==> src/rtl/uc_multiciclo_if.sv <==
// Control-unit <-> datapath bundle for the microc multi-cycle machine.
//
// Ports (master = control unit, slave = datapath / environment):
//   run, step        : sequencing requests. run is a level: 1 = free-run,
//                      0 = stop once the current instruction has finished.
//                      step is a one-cycle pulse and is only honoured while
//                      the control unit is idle. There is no valid/ready
//                      pair; an instruction starts on the first cycle the
//                      unit is idle and sees run|step high.
//   Opcode, zero     : instruction opcode and registered zero flag, sampled
//                      during the single execute cycle.
//   ir_we, pc_we     : instruction-register and PC load enables.
//   s_inc, s_inm     : PC mux (1 = PC+1) and write-data mux (1 = immediate).
//   we, wez          : register-file and zero-flag write enables.
//   ALUOp            : ALU operation select.
//   halted, illegal  : status; illegal is sticky until reset.
//   retired          : retired-instruction counter (wraps).
//   dbg_state        : FSM state for observation: 0 IDLE, 1 FETCH, 2 EXEC, 3 HALT.
interface uc_multiciclo_if #(
    parameter int CNT_W = 16
);
    logic             run;
    logic             step;
    logic [5:0]       Opcode;
    logic             zero;
    logic             ir_we;
    logic             pc_we;
    logic             s_inc;
    logic             s_inm;
    logic             we;
    logic             wez;
    logic [2:0]       ALUOp;
    logic             halted;
    logic             illegal;
    logic [CNT_W-1:0] retired;
    logic [1:0]       dbg_state;

    modport master (
        input  run, step, Opcode, zero,
        output ir_we, pc_we, s_inc, s_inm, we, wez, ALUOp,
        output halted, illegal, retired, dbg_state
    );

    modport slave (
        output run, step, Opcode, zero,
        input  ir_we, pc_we, s_inc, s_inm, we, wez, ALUOp,
        input  halted, illegal, retired, dbg_state
    );
endinterface

==> src/rtl/uc_multiciclo.sv <==
// Multi-cycle control unit for the microc datapath.
//
// Sequences IDLE -> FETCH (IMEM_LAT cycles) -> EXEC (1 cycle) and decodes
// the opcode plus zero flag into datapath controls during EXEC. Outside EXEC
// every write enable is low except ir_we on the last FETCH cycle.
//
// Ports:
//   clk    : system clock, rising-edge.
//   reset  : asynchronous, active-high.
//   bus    : uc_multiciclo_if.master (run/step/Opcode/zero in; controls,
//            status, retired counter and dbg_state out).
module uc_multiciclo #(
    parameter int IMEM_LAT = 1,
    parameter int CNT_W    = 16
) (
    input  logic             clk,
    input  logic             reset,
    uc_multiciclo_if.master  bus
);

    localparam int WAIT_W = (IMEM_LAT > 1) ? $clog2(IMEM_LAT) : 1;
    // FETCH counts down from IMEM_LAT-1 to 0, so it spans IMEM_LAT cycles.
    localparam logic [WAIT_W-1:0] WAIT_INIT = WAIT_W'(IMEM_LAT - 1);

    typedef enum logic [1:0] {
        S_IDLE  = 2'd0,
        S_FETCH = 2'd1,
        S_EXEC  = 2'd2,
        S_HALT  = 2'd3
    } state_t;

    state_t             state_q, state_d;
    logic [WAIT_W-1:0]  wait_q, wait_d;
    logic [CNT_W-1:0]   retired_q;
    logic               illegal_q;

    logic               ir_we, pc_we, s_inc, s_inm, we, wez;
    logic [2:0]         alu_op;
    logic               retire;
    logic               illegal_hit;
    logic               is_halt;

    always_ff @(posedge clk or posedge reset) begin
        if (reset) begin
            state_q   <= S_IDLE;
            wait_q    <= '0;
            retired_q <= '0;
            illegal_q <= 1'b0;
        end else begin
            state_q <= state_d;
            wait_q  <= wait_d;
            if (retire) begin
                retired_q <= retired_q + 1'b1;
            end
            if (illegal_hit) begin
                illegal_q <= 1'b1;
            end
        end
    end

    always_comb begin
        state_d     = state_q;
        wait_d      = wait_q;
        ir_we       = 1'b0;
        pc_we       = 1'b0;
        s_inc       = 1'b1;
        s_inm       = 1'b0;
        we          = 1'b0;
        wez         = 1'b0;
        alu_op      = 3'b000;
        retire      = 1'b0;
        illegal_hit = 1'b0;
        is_halt     = 1'b0;

        case (state_q)
            S_IDLE: begin
                if (bus.run || bus.step) begin
                    state_d = S_FETCH;
                    wait_d  = WAIT_INIT;
                end
            end

            S_FETCH: begin
                if (wait_q != '0) begin
                    wait_d = wait_q - 1'b1;
                end else begin
                    // Memory data is ready on the last FETCH cycle.
                    ir_we   = 1'b1;
                    state_d = S_EXEC;
                end
            end

            S_EXEC: begin
                pc_we  = 1'b1;
                retire = 1'b1;
                case (bus.Opcode) inside
                    6'b000000: begin
                        // NOP: PC+1 only.
                    end
                    6'b000001: begin
                        pc_we   = 1'b0;
                        is_halt = 1'b1;
                    end
                    6'b000010: s_inc = 1'b0;
                    6'b000100: s_inc = ~bus.zero;
                    6'b000101: s_inc = bus.zero;
                    6'b0100??: begin
                        s_inm = 1'b1;
                        we    = 1'b1;
                    end
                    6'b1?????: begin
                        we     = 1'b1;
                        wez    = 1'b1;
                        alu_op = bus.Opcode[4:2];
                    end
                    default: begin
                        // Undefined opcodes advance the PC like a NOP.
                        illegal_hit = 1'b1;
                    end
                endcase

                if (is_halt) begin
                    state_d = S_HALT;
                end else if (bus.run) begin
                    state_d = S_FETCH;
                    wait_d  = WAIT_INIT;
                end else begin
                    state_d = S_IDLE;
                end
            end

            S_HALT: begin
                // Only reset leaves HALT.
            end

            default: state_d = S_IDLE;
        endcase
    end

    assign bus.ir_we     = ir_we;
    assign bus.pc_we     = pc_we;
    assign bus.s_inc     = s_inc;
    assign bus.s_inm     = s_inm;
    assign bus.we        = we;
    assign bus.wez       = wez;
    assign bus.ALUOp     = alu_op;
    assign bus.halted    = (state_q == S_HALT);
    assign bus.illegal   = illegal_q;
    assign bus.retired   = retired_q;
    assign bus.dbg_state = state_q;

endmodule

==> src/flat_wrapper.sv <==
// flat-port wrapper written by rule: the top's interface ports become plain ports
module uc_multiciclo_flat 
#(
    parameter int IMEM_LAT = 1,
    parameter int CNT_W    = 16
)
  (clk, reset, bus_run, bus_step, bus_Opcode, bus_zero, bus_ir_we, bus_pc_we, bus_s_inc, bus_s_inm, bus_we, bus_wez, bus_ALUOp, bus_halted, bus_illegal, bus_retired, bus_dbg_state);
  uc_multiciclo_if #(.CNT_W(CNT_W)) bus_i ();
  input  logic clk;
  input  logic reset;
  input wire logic [$bits(bus_i.run)-1:0] bus_run;
  input wire logic [$bits(bus_i.step)-1:0] bus_step;
  input wire logic [$bits(bus_i.Opcode)-1:0] bus_Opcode;
  input wire logic [$bits(bus_i.zero)-1:0] bus_zero;
  output wire logic [$bits(bus_i.ir_we)-1:0] bus_ir_we;
  output wire logic [$bits(bus_i.pc_we)-1:0] bus_pc_we;
  output wire logic [$bits(bus_i.s_inc)-1:0] bus_s_inc;
  output wire logic [$bits(bus_i.s_inm)-1:0] bus_s_inm;
  output wire logic [$bits(bus_i.we)-1:0] bus_we;
  output wire logic [$bits(bus_i.wez)-1:0] bus_wez;
  output wire logic [$bits(bus_i.ALUOp)-1:0] bus_ALUOp;
  output wire logic [$bits(bus_i.halted)-1:0] bus_halted;
  output wire logic [$bits(bus_i.illegal)-1:0] bus_illegal;
  output wire logic [$bits(bus_i.retired)-1:0] bus_retired;
  output wire logic [$bits(bus_i.dbg_state)-1:0] bus_dbg_state;
  assign bus_i.run = bus_run;
  assign bus_i.step = bus_step;
  assign bus_i.Opcode = bus_Opcode;
  assign bus_i.zero = bus_zero;
  assign bus_ir_we = bus_i.ir_we;
  assign bus_pc_we = bus_i.pc_we;
  assign bus_s_inc = bus_i.s_inc;
  assign bus_s_inm = bus_i.s_inm;
  assign bus_we = bus_i.we;
  assign bus_wez = bus_i.wez;
  assign bus_ALUOp = bus_i.ALUOp;
  assign bus_halted = bus_i.halted;
  assign bus_illegal = bus_i.illegal;
  assign bus_retired = bus_i.retired;
  assign bus_dbg_state = bus_i.dbg_state;
  uc_multiciclo #(.IMEM_LAT(IMEM_LAT), .CNT_W(CNT_W)) u_core (.clk(clk), .reset(reset), .bus(bus_i));
endmodule
==> config.mk <==
export PLATFORM = asap7
export DESIGN_NAME = uc_multiciclo_flat
export DESIGN_NICKNAME = d
export VERILOG_FILES = /design/src/rtl/uc_multiciclo_if.sv /design/src/rtl/uc_multiciclo.sv /design/src/flat_wrapper.sv
export SDC_FILE = /design/constraint.sdc
export NUM_CORES = 1
export LEC_CHECK = 0
export BUFFER_PORTS_ARGS = -buffer_cell BUFx2_ASAP7_75t_R
export CAP_MARGIN = 15
export CORE_MARGIN = 2
export CORE_UTILIZATION = 46
export CORNER = BC
export CTS_CLUSTER_DIAMETER = 40
export DETAILED_ROUTE_END_ITERATION = 8
export PLACE_DENSITY_LB_ADDON = 0.15
export SYNTH_ARGS = -nofsm -noshare
export SYNTH_HDL_FRONTEND = slang
export SYNTH_SLANG_ARGS = --single-unit
==> constraint.sdc <==
# times in ps, capacitances in fF
create_clock -name clk -period 160 [get_ports clk]
set_input_delay 0 -clock clk [delete_from_list [all_inputs] [get_ports clk]]
set_output_delay 0 -clock clk [all_outputs]
set_load 3 [all_outputs]
==> results of run 1 <==
cell type report:
cell class,instances,share of cell area
Clock buffer,4,0.0181
Timing Repair Buffer,72,0.254
Inverter,23,0.0443
Tie cell,19,0.0332
Sequential cell,19,0.288
Multi-Input combinational cell,66,0.314
Tap cell,42,0.0490
cells in the final DEF (no fill, tap or decap), drive strengths merged, types with 3 or more instances in the layout:
cell type,instances
OR2,4
OAI21,4
INV,23
BUF,76
AND3,3
NOR2,4
OR4,6
AND2,8
TIEHI,19
XNOR2,14
OR5,3
DFFASRHQN,19
OR3,10
AO21,4
final timing paths:
| check | to | slack [ps] | cells past startpoint |
|---|---|---|---|
| worst min-delay path | u_core.bus.retired[13] | 0.9 | 3 |
| worst max register to register | u_core.bus.retired[15] | -20 | 5 |
| min in group clk | u_core.bus.dbg_state[0] | 3 | 5 |
| worst min register to register | u_core.bus.retired[12] | 45 | 2 |
| max in group asynchronous | u_core.bus.retired[6] | 138 | 3 |
| worst max-delay path | u_core.bus.retired[15] | -20 | 5 |
cell families (layout without fill, tap and decap cells):
kind of cell	after synthesis	count (layout)	synth area share
buffers and inverters	27	99	0.0943
XOR/XNOR	14	14	0.144
AO/OA/AOI/OAI	11	11	0.0734
other	1	19	0.00272
AND/OR/NAND/NOR	41	41	0.238
flip-flops	19	19	0.448
state kept, by name, indices dropped and copies added, names as in the netlist:
register and flops:
u_core.bus.dbg_state 2, u_core.bus.illegal 1, u_core.bus.retired 16
critical path: stages, from the launching register on:
cell and delay (ps):
DFFASRHQNx1 57, INVx6 7, OR5x1 40, BUFx6f 19, OR4x1 24, XNOR2x2 21
stage by stage:
| stage | util | std cells | power [mW] |
|---|---|---|---|
| floorplan | - | 131 | 0.473 |
| global placement | 0.656 | 221 | 0.608 |
| detailed placement | 0.656 | 221 | 0.613 |
| CTS | 0.741 | 242 | 0.846 |
| global route | 0.757 | 245 | 0.917 |
| finish | 0.757 | 245 | 0.885 |
per-layer routing:
metal  GRT usage  part of all wire  vias to the layer above
M3        0.0967              0.52                       74
M2        0.0830              0.31                      689
M5        0.0242             0.061                        0
M6             0                 0                        0
M4        0.0299              0.11                       29
M7             0                 0                        -
M1             -                 -                      509
repair_timing:
item / CTS / global route
gates resized for setup: 24 / 6
setup buffers: 7 / 3
pin swaps: 7 / 5
hold endpoints to repair: 22 / 0
hold buffers: 10 / 0
endpoints found under the setup margin: 19 / 20
cloned: 0 / 0
power breakdown:
part           switching, mW  total, mW  internal (mW)
clock                 0.0570      0.125         0.0676
combinational          0.241      0.553          0.311
sequential            0.0239      0.208          0.184
==> out/qor.csv, run 1 <==
metric,value,unit
max-cap-violations,0,
skew,2.90,ps
drive_gt1_frac,0.512,
cp_data_required_time,182,ps
first_global_vias,1287,
r2r_start,u_core.bus.dbg_state[0],
post-route-period-util,1.13,
h-tree-depth,1,
ioPinCount,40,
num_antenna_cells,0,
clk_latency,34,ps
dieArea,98.2,um^2
synth_top_area_frac,0.448,
start_util,0.486,
core_area,33.1,um^2
finalWirelength,392,um
cts_num_sinks,19,
vias,1301,
fin_worst_hold_slack,0.894,ps
core.rowCount,21,
wl_m4,42,um
fin_ws,-20.2,ps
path_class,reg2reg,
synth_cells,113,
dieHeight,9.91,um
yosysMostFrequentCell,INVx1,
powerDensity,35400,nW/um^2
syn_area_per_cell,0.142,um^2
placed_area,21.7,um^2
cts_root_buf,BUFx2,
die-width,9.91,um
synth-seq-cells,19,
setup-tns-final,-198,ps
overflow,0,
netlist_top_cells_count,"22 x INVx1, 19 x DFFASRHQNx1, 9 x OR3x1, 9 x XNOR2x2, 8 x AND2x2",
finalSetupViolations,18,
layout.nets,215,
startpoint,u_core.bus.dbg_state[0],
syn_area,16.1,um^2
wl_m2,123,um
p_leak,15.4,nW
numCtsBuffers,3,
tritoncts,built,
relSlewSlack,0.643,
fin_area,25.0,um^2
fillCellCount,163,
synthTopCellsByArea,"DFFASRHQNx1 45%, XNOR2x2 9.0%, INVx1 6.0%",
period_minus_slack,180,ps
multi_input_area,7.84,um^2
hp-class,in2async,
synthFlopType,DFFASRHQNx1,
yosysWarnings,1,
ys_seq_area_frac,0.448,
grtUsageTotal,0.0475,
drtPass1Iterations,3,
async_flop_share,1.00,
viasPerCell,5.31,
status,"finished, violations left",
drc_errors,0,
endpoint_kind,register,
dp_hpwl,288,um
cp_max_fo,9,
pre_cts_ws,-17.3,ps
clkTransAtPathRegs,25,ps
ys_types,23,
violations,negative setup slack,
grt_setup_unrepaired,yes,
port_buffers,39,
wire_per_inst,1.60,um
m3_length,203,um
tightest_slew,114,ps
ant_nets,0,
clock_path_buffers,2,
grt_start_max_net_pins,20,
regArea,7.20,um^2
routabilityCongestion,0.513,
peakVddDrop,0.0204,V
grt_pass1_wl,603,um
yosys.area.top_type,DFFASRHQNx1,
first_iter_violations,22,
area_growth_syn_to_layout,55.6,%
worstPathArrival,203,ps
drv_slew,0,
crit_path_start_kind,register,
report.final.hold_viol_count,0,
max_freq,5550,MHz
Note: power is estimated with default switching activity, not from simulation.
==> run 2, diff against run 1 <==
--- a/config.mk
+++ b/config.mk
@@ -8,8 +8,9 @@
 export BUFFER_PORTS_ARGS = -buffer_cell BUFx2_ASAP7_75t_R
 export CAP_MARGIN = 15
 export CORE_MARGIN = 2
-export CORE_UTILIZATION = 46
+export CORE_UTILIZATION = 48
 export CORNER = BC
+export CTS_BUF_LIST = BUFx8_ASAP7_75t_R
 export CTS_CLUSTER_DIAMETER = 40
 export DETAILED_ROUTE_END_ITERATION = 8
 export PLACE_DENSITY_LB_ADDON = 0.15
==> run 2 against run 1 <==
Net effect: the flow still finishes with violations (negative setup slack); global-route usage fell by 0.41 points; first-iteration DRC count is 68% lower; critical path depth unchanged; power down 8.2%; setup slack better by 0.25 ps; worst hold slack gained 0.76 ps; sequential power about the same; critical path type unchanged; highest routed layer unchanged.
==> out/qor.csv, run 2 (synthesized netlist as in run 1, its figures left out) <==
metric,value,unit
die-width,9.79,um
core_area,30.9,um^2
cp_data_required_time,180,ps
power_frac_comb,0.566,
status,"finished, violations left",
grt_setup_unrepaired,yes,
fin_ws,-19.9,ps
start_util,0.520,
port_buffers,39,
tritoncts,built,
dp.cells,218,
clock_path_buffers,2,
fin_area,23.9,um^2
p_leak,14.4,nW
grt_pass1_wl,558,um
dieHeight,9.79,um
drtPass1Iterations,2,
post-route-period-util,1.12,
tightest_slew,118,ps
p_seq_frac,0.258,
numCtsBuffers,3,
drc_errors,0,
routabilityCongestion,0.510,
ant_nets,0,
fillCellCount,145,
relSlewSlack,0.633,
crit_path_start_kind,register,
reg2reg_slack,-20,ps
viasPerCell,5.37,
powerDensity,33900,nW/um^2
hp-class,in2reg,
r2r_end,u_core.bus.retired[8],
wl_m2,122,um
report.final.hold_viol_count,0,
setup-tns-final,-174,ps
fin_worst_hold_slack,1.66,ps
finalNonFillerCells,235,
drv_slew,0,
swShare,0.362,
r2r_start,u_core.bus.dbg_state[0],
crit_path_end,u_core.bus.retired[8],
overflow,0,
path_class,reg2reg,
p_clk_frac,0.175,
dp_hpwl,277,um
clk_latency,33,ps
startpoint,u_core.bus.dbg_state[0],
endpoint_kind,register,
violations,negative setup slack,
period_minus_slack,180,ps
largest_reg_flops,16,
layout.nets,207,
max_freq,5560,MHz
finalSetupViolations,14,
layout_common_cells,"41 x BUFx2, 22 x INVx1, 19 x DFFASRHQNx1, 19 x TIEHIx1, 18 x BUFx3",
worstPathArrival,200,ps
final_common_cell,BUFx2,
h-tree-depth,1,
wire_per_inst,1.47,um
core.rowCount,20,
wl_m4,41,um
placed_area,21.5,um^2
peakVddDrop,0.0198,V
m3_length,167,um
skew,1.29,ps
first_iter_violations,7,
area_growth_syn_to_layout,48.9,%
cp_max_fo,9,
first_global_vias,1199,
grt_start_max_net_pins,20,
final_util,0.775,
cts_num_sinks,19,
max-cap-violations,0,
num_antenna_cells,0,
p_switching,0.294,mW
dieArea,95.8,um^2
vias,1261,
drive_gt1_frac,0.482,
r2r_cells,5,
p_int,0.518,mW
finalWirelength,346,um
grtUsageTotal,0.0434,
clkTransAtPathRegs,11,ps
cts_root_buf,BUFx8,
ioPinCount,40,
-- run 2: cell count changes in the layout (fill, tap and decap cells not counted), moves of 2 or more --
cell | before | now
BUFx6f | 11 | 5
BUFx2 | 43 | 41
BUFx3 | 21 | 18
BUFx8 | 0 | 3
-- run 2: stage by stage --
stage / setup WS [ps] / total power, mW
2_1_floorplan: -20.3 / 0.473
3_3_place_gp: -16.5 / 0.602
3_5_place_dp: -18.5 / 0.603
4_1_cts: -18.9 / 0.795
5_1_grt: -21.6 / 0.842
6_report: -19.9 / 0.812
-- run 2: worst min-delay path by stage --
stage	from	to	slack (ps)	depth (start not counted)
finish	bus_Opcode[4]	u_core.bus.illegal	2	4
global route	bus_Opcode[4]	u_core.bus.illegal	2	4
CTS	bus_Opcode[4]	u_core.bus.illegal	1	4
detailed placement	bus_step	u_core.bus.dbg_state[0]	17	3
global placement	bus_step	u_core.bus.dbg_state[0]	16	3
floorplan	bus_run	u_core.bus.dbg_state[0]	2	2
-- run 2: per-layer routing --
layer	track usage	up-vias	share of wire
M1	-	496	-
M2	0.0860	674	0.35
M3	0.0825	75	0.48
M4	0.0270	16	0.12
M5	0.0182	0	0.040
M6	0	0	0
M7	0	-	0
-- run 2: power groups by stage --
| stage | clock (mW) | combinational, mW | sequential, mW |
|---|---|---|---|
| after floorplan | 0 | 0.259 | 0.214 |
| after global placement | 0 | 0.390 | 0.212 |
| after global routing | 0.149 | 0.481 | 0.212 |
| after detailed placement | 0 | 0.390 | 0.213 |
| after CTS | 0.144 | 0.440 | 0.210 |
| final | 0.142 | 0.460 | 0.210 |
-- run 2: area by class of cell --
class,count,area (um^2),area share
Clock buffer,3,0.525,0.0219
Timing Repair Buffer,64,5.29,0.221
Clock inverter,1,0.0437,0.00183
Sequential cell,19,7.20,0.301
Inverter,23,1.09,0.0457
Tap cell,40,1.17,0.0487
Multi-Input combinational cell,66,7.79,0.325
Tie cell,19,0.831,0.0347
-- run 2: what timing repair did --
item | CTS | global route
gates resized for setup | 15 | 4
pin swaps | 2 | 4
hold buffers | 8 | 0
setup buffers | 2 | 3
gates cloned | 0 | 0
setup endpoints to repair | 16 | 18
endpoints found under the hold margin | 22 | 0
-- run 2: worst max-delay path, stage by stage (launching register included) --
cell and delay (ps):
DFFASRHQNx1 54, INVx6 7, OR5x1 41, BUFx6f 19, OR3x1 23, XNOR2x2 22
==> run 3, diff against run 2 <==
--- a/config.mk
+++ b/config.mk
@@ -14,6 +14,7 @@
 export CTS_CLUSTER_DIAMETER = 40
 export DETAILED_ROUTE_END_ITERATION = 8
 export PLACE_DENSITY_LB_ADDON = 0.15
+export SKIP_LAST_GASP = 1
 export SYNTH_ARGS = -nofsm -noshare
 export SYNTH_HDL_FRONTEND = slang
 export SYNTH_SLANG_ARGS = --single-unit
==> run 3 against run 2 <==
Net effect: the run still ends with negative setup slack unresolved; non-clock buffer count is the same; die area is the same; critical path depth is the same.
==> out/qor.csv, run 3 (synthesized netlist as in run 1, its figures left out) <==
metric,value,unit
status,"finished, violations left",
violations,negative setup slack,
die-width,9.79,um
crit_path_start_kind,register,
path_class,reg2reg,
core.rowCount,20,
worstSetupPathDepth,5,
crit_chain,"INVx6, OR5x1, BUFx6f, OR3x1, XNOR2x2",
max_freq,5560,MHz
cp_data_required_time,180,ps
cpMaxStageDelayCell,DFFASRHQNx1,
final_common_cell,BUFx2,
grt_start_max_net_pins,20,
grtUsagem4,0.0270,
p_leak,14.4,nW
grt_pass1_wl,558,um
powerDensity,33900,nW/um^2
drc_errors,0,
multi_input_area,7.79,um^2
skew,1.29,ps
finalPower,0.812,mW
wl_m2,122,um
ioPinCount,40,
drive_gt1_frac,0.482,
regArea,7.20,um^2
cts_num_sinks,19,
dieArea,95.8,um^2
num_antenna_cells,0,
fillCellCount,145,
crit_path_end,u_core.bus.retired[8],
use_m2,0.0860,
fin_worst_hold_slack,1.66,ps
area_growth_syn_to_layout,48.9,%
hp-class,in2reg,
port_buffers,39,
hp-start,bus_Opcode[4],
cp.buffers_inverters,2,
clkTransAtPathRegs,11,ps
worstPathArrival,200,ps
tritoncts,built,
viasPerCell,5.37,
first_iter_violations,7,
r2r_end,u_core.bus.retired[8],
h-tree-depth,1,
wl_m4,41,um
grtUsageTotal,0.0434,
relSlewSlack,0.633,
period_minus_slack,180,ps
m3_length,167,um
pre_cts_ws,-18.5,ps
startpoint,u_core.bus.dbg_state[0],
ant_nets,0,
peakVddDrop,0.0198,V
top_usage_layer,M2,
max-cap-violations,0,
drtPass1Iterations,2,
finalSetupViolations,14,
wire_per_inst,1.47,um
clock_path_buffers,2,
r2r_cells,5,
largest_reg_flops,16,
finalWirelength,346,um
endpoint_kind,register,
overflow,0,
numCtsBuffers,3,
critPathTopFamily,simple AND/OR/NAND/NOR gates,
r2r_start,u_core.bus.dbg_state[0],
layout_common_cells,"41 x BUFx2, 22 x INVx1, 19 x DFFASRHQNx1, 19 x TIEHIx1, 18 x BUFx3",
start_util,0.520,
clk_latency,33,ps
vias,1261,
grt_setup_unrepaired,yes,
cp_max_fo,9,
dieHeight,9.79,um
reg2reg_slack,-20,ps
routabilityCongestion,0.510,
max_stage_delay,54,ps
drv_slew,0,
tightest_slew,118,ps
fin_ws,-19.9,ps
dp_hpwl,277,um
report.final.hold_viol_count,0,
layout.nets,207,
first_global_vias,1199,
core_area,30.9,um^2
grt.m3_usage,0.0825,
cts_root_buf,BUFx8,
post-route-period-util,1.12,
-- run 3: per-layer routing --
metal,part of all wire,vias up
M2,0.35,674
M1,-,496
M3,0.48,75
M7,0,-
M4,0.12,16
M5,0.040,0
M6,0,0
-- run 3: through the flow --
stage	cells	utilization	cell area, um^2	setup TNS [ps]
floorplan	131	-	16.9	-138
global placement	218	0.697	21.5	-122
detailed placement	218	0.697	21.5	-138
CTS	232	0.760	23.5	-150
global route	235	0.775	23.9	-203
finish	235	0.775	23.9	-174
-- run 3: power breakdown --
group	internal (mW)	total (mW)	leakage (nW)	switching, mW
clock	0.0865	0.142	0.473	0.0559
sequential	0.185	0.210	2.05	0.0246
combinational	0.246	0.460	11.9	0.214
-- run 3: cell type report --
type                       count  area share
clock buffer                   3      0.0219
clock inverter                 1     0.00183
inverter                      23      0.0457
multi-input combinational     66       0.325
sequential                    19       0.301
tap                           40      0.0487
tie                           19      0.0347
timing repair buffer          64       0.221
-- run 3: worst min path at each step --
stage	to	slack [ps]	cells past startpoint
after CTS	u_core.bus.illegal	1	4
after floorplan	u_core.bus.dbg_state[0]	2	2
after global placement	u_core.bus.dbg_state[0]	16	3
after global routing	u_core.bus.illegal	2	4
final	u_core.bus.illegal	2	4
after detailed placement	u_core.bus.dbg_state[0]	17	3
-- run 3: what timing repair did --
item                                    in CTS  in global routing
hold buffers                                 8                  0
endpoints found under the setup margin      16                 18
endpoints found under the hold margin       22                  0
gates resized for setup                     15                  4
pin swaps                                    2                  4
setup buffers                                2                  3
-- run 3: worst reg2reg max path: stages (launching register included) --
cell	delay, ps
DFFASRHQNx1	54
INVx6	7
OR5x1	41
BUFx6f	19
OR3x1	24
XNOR2x2	22
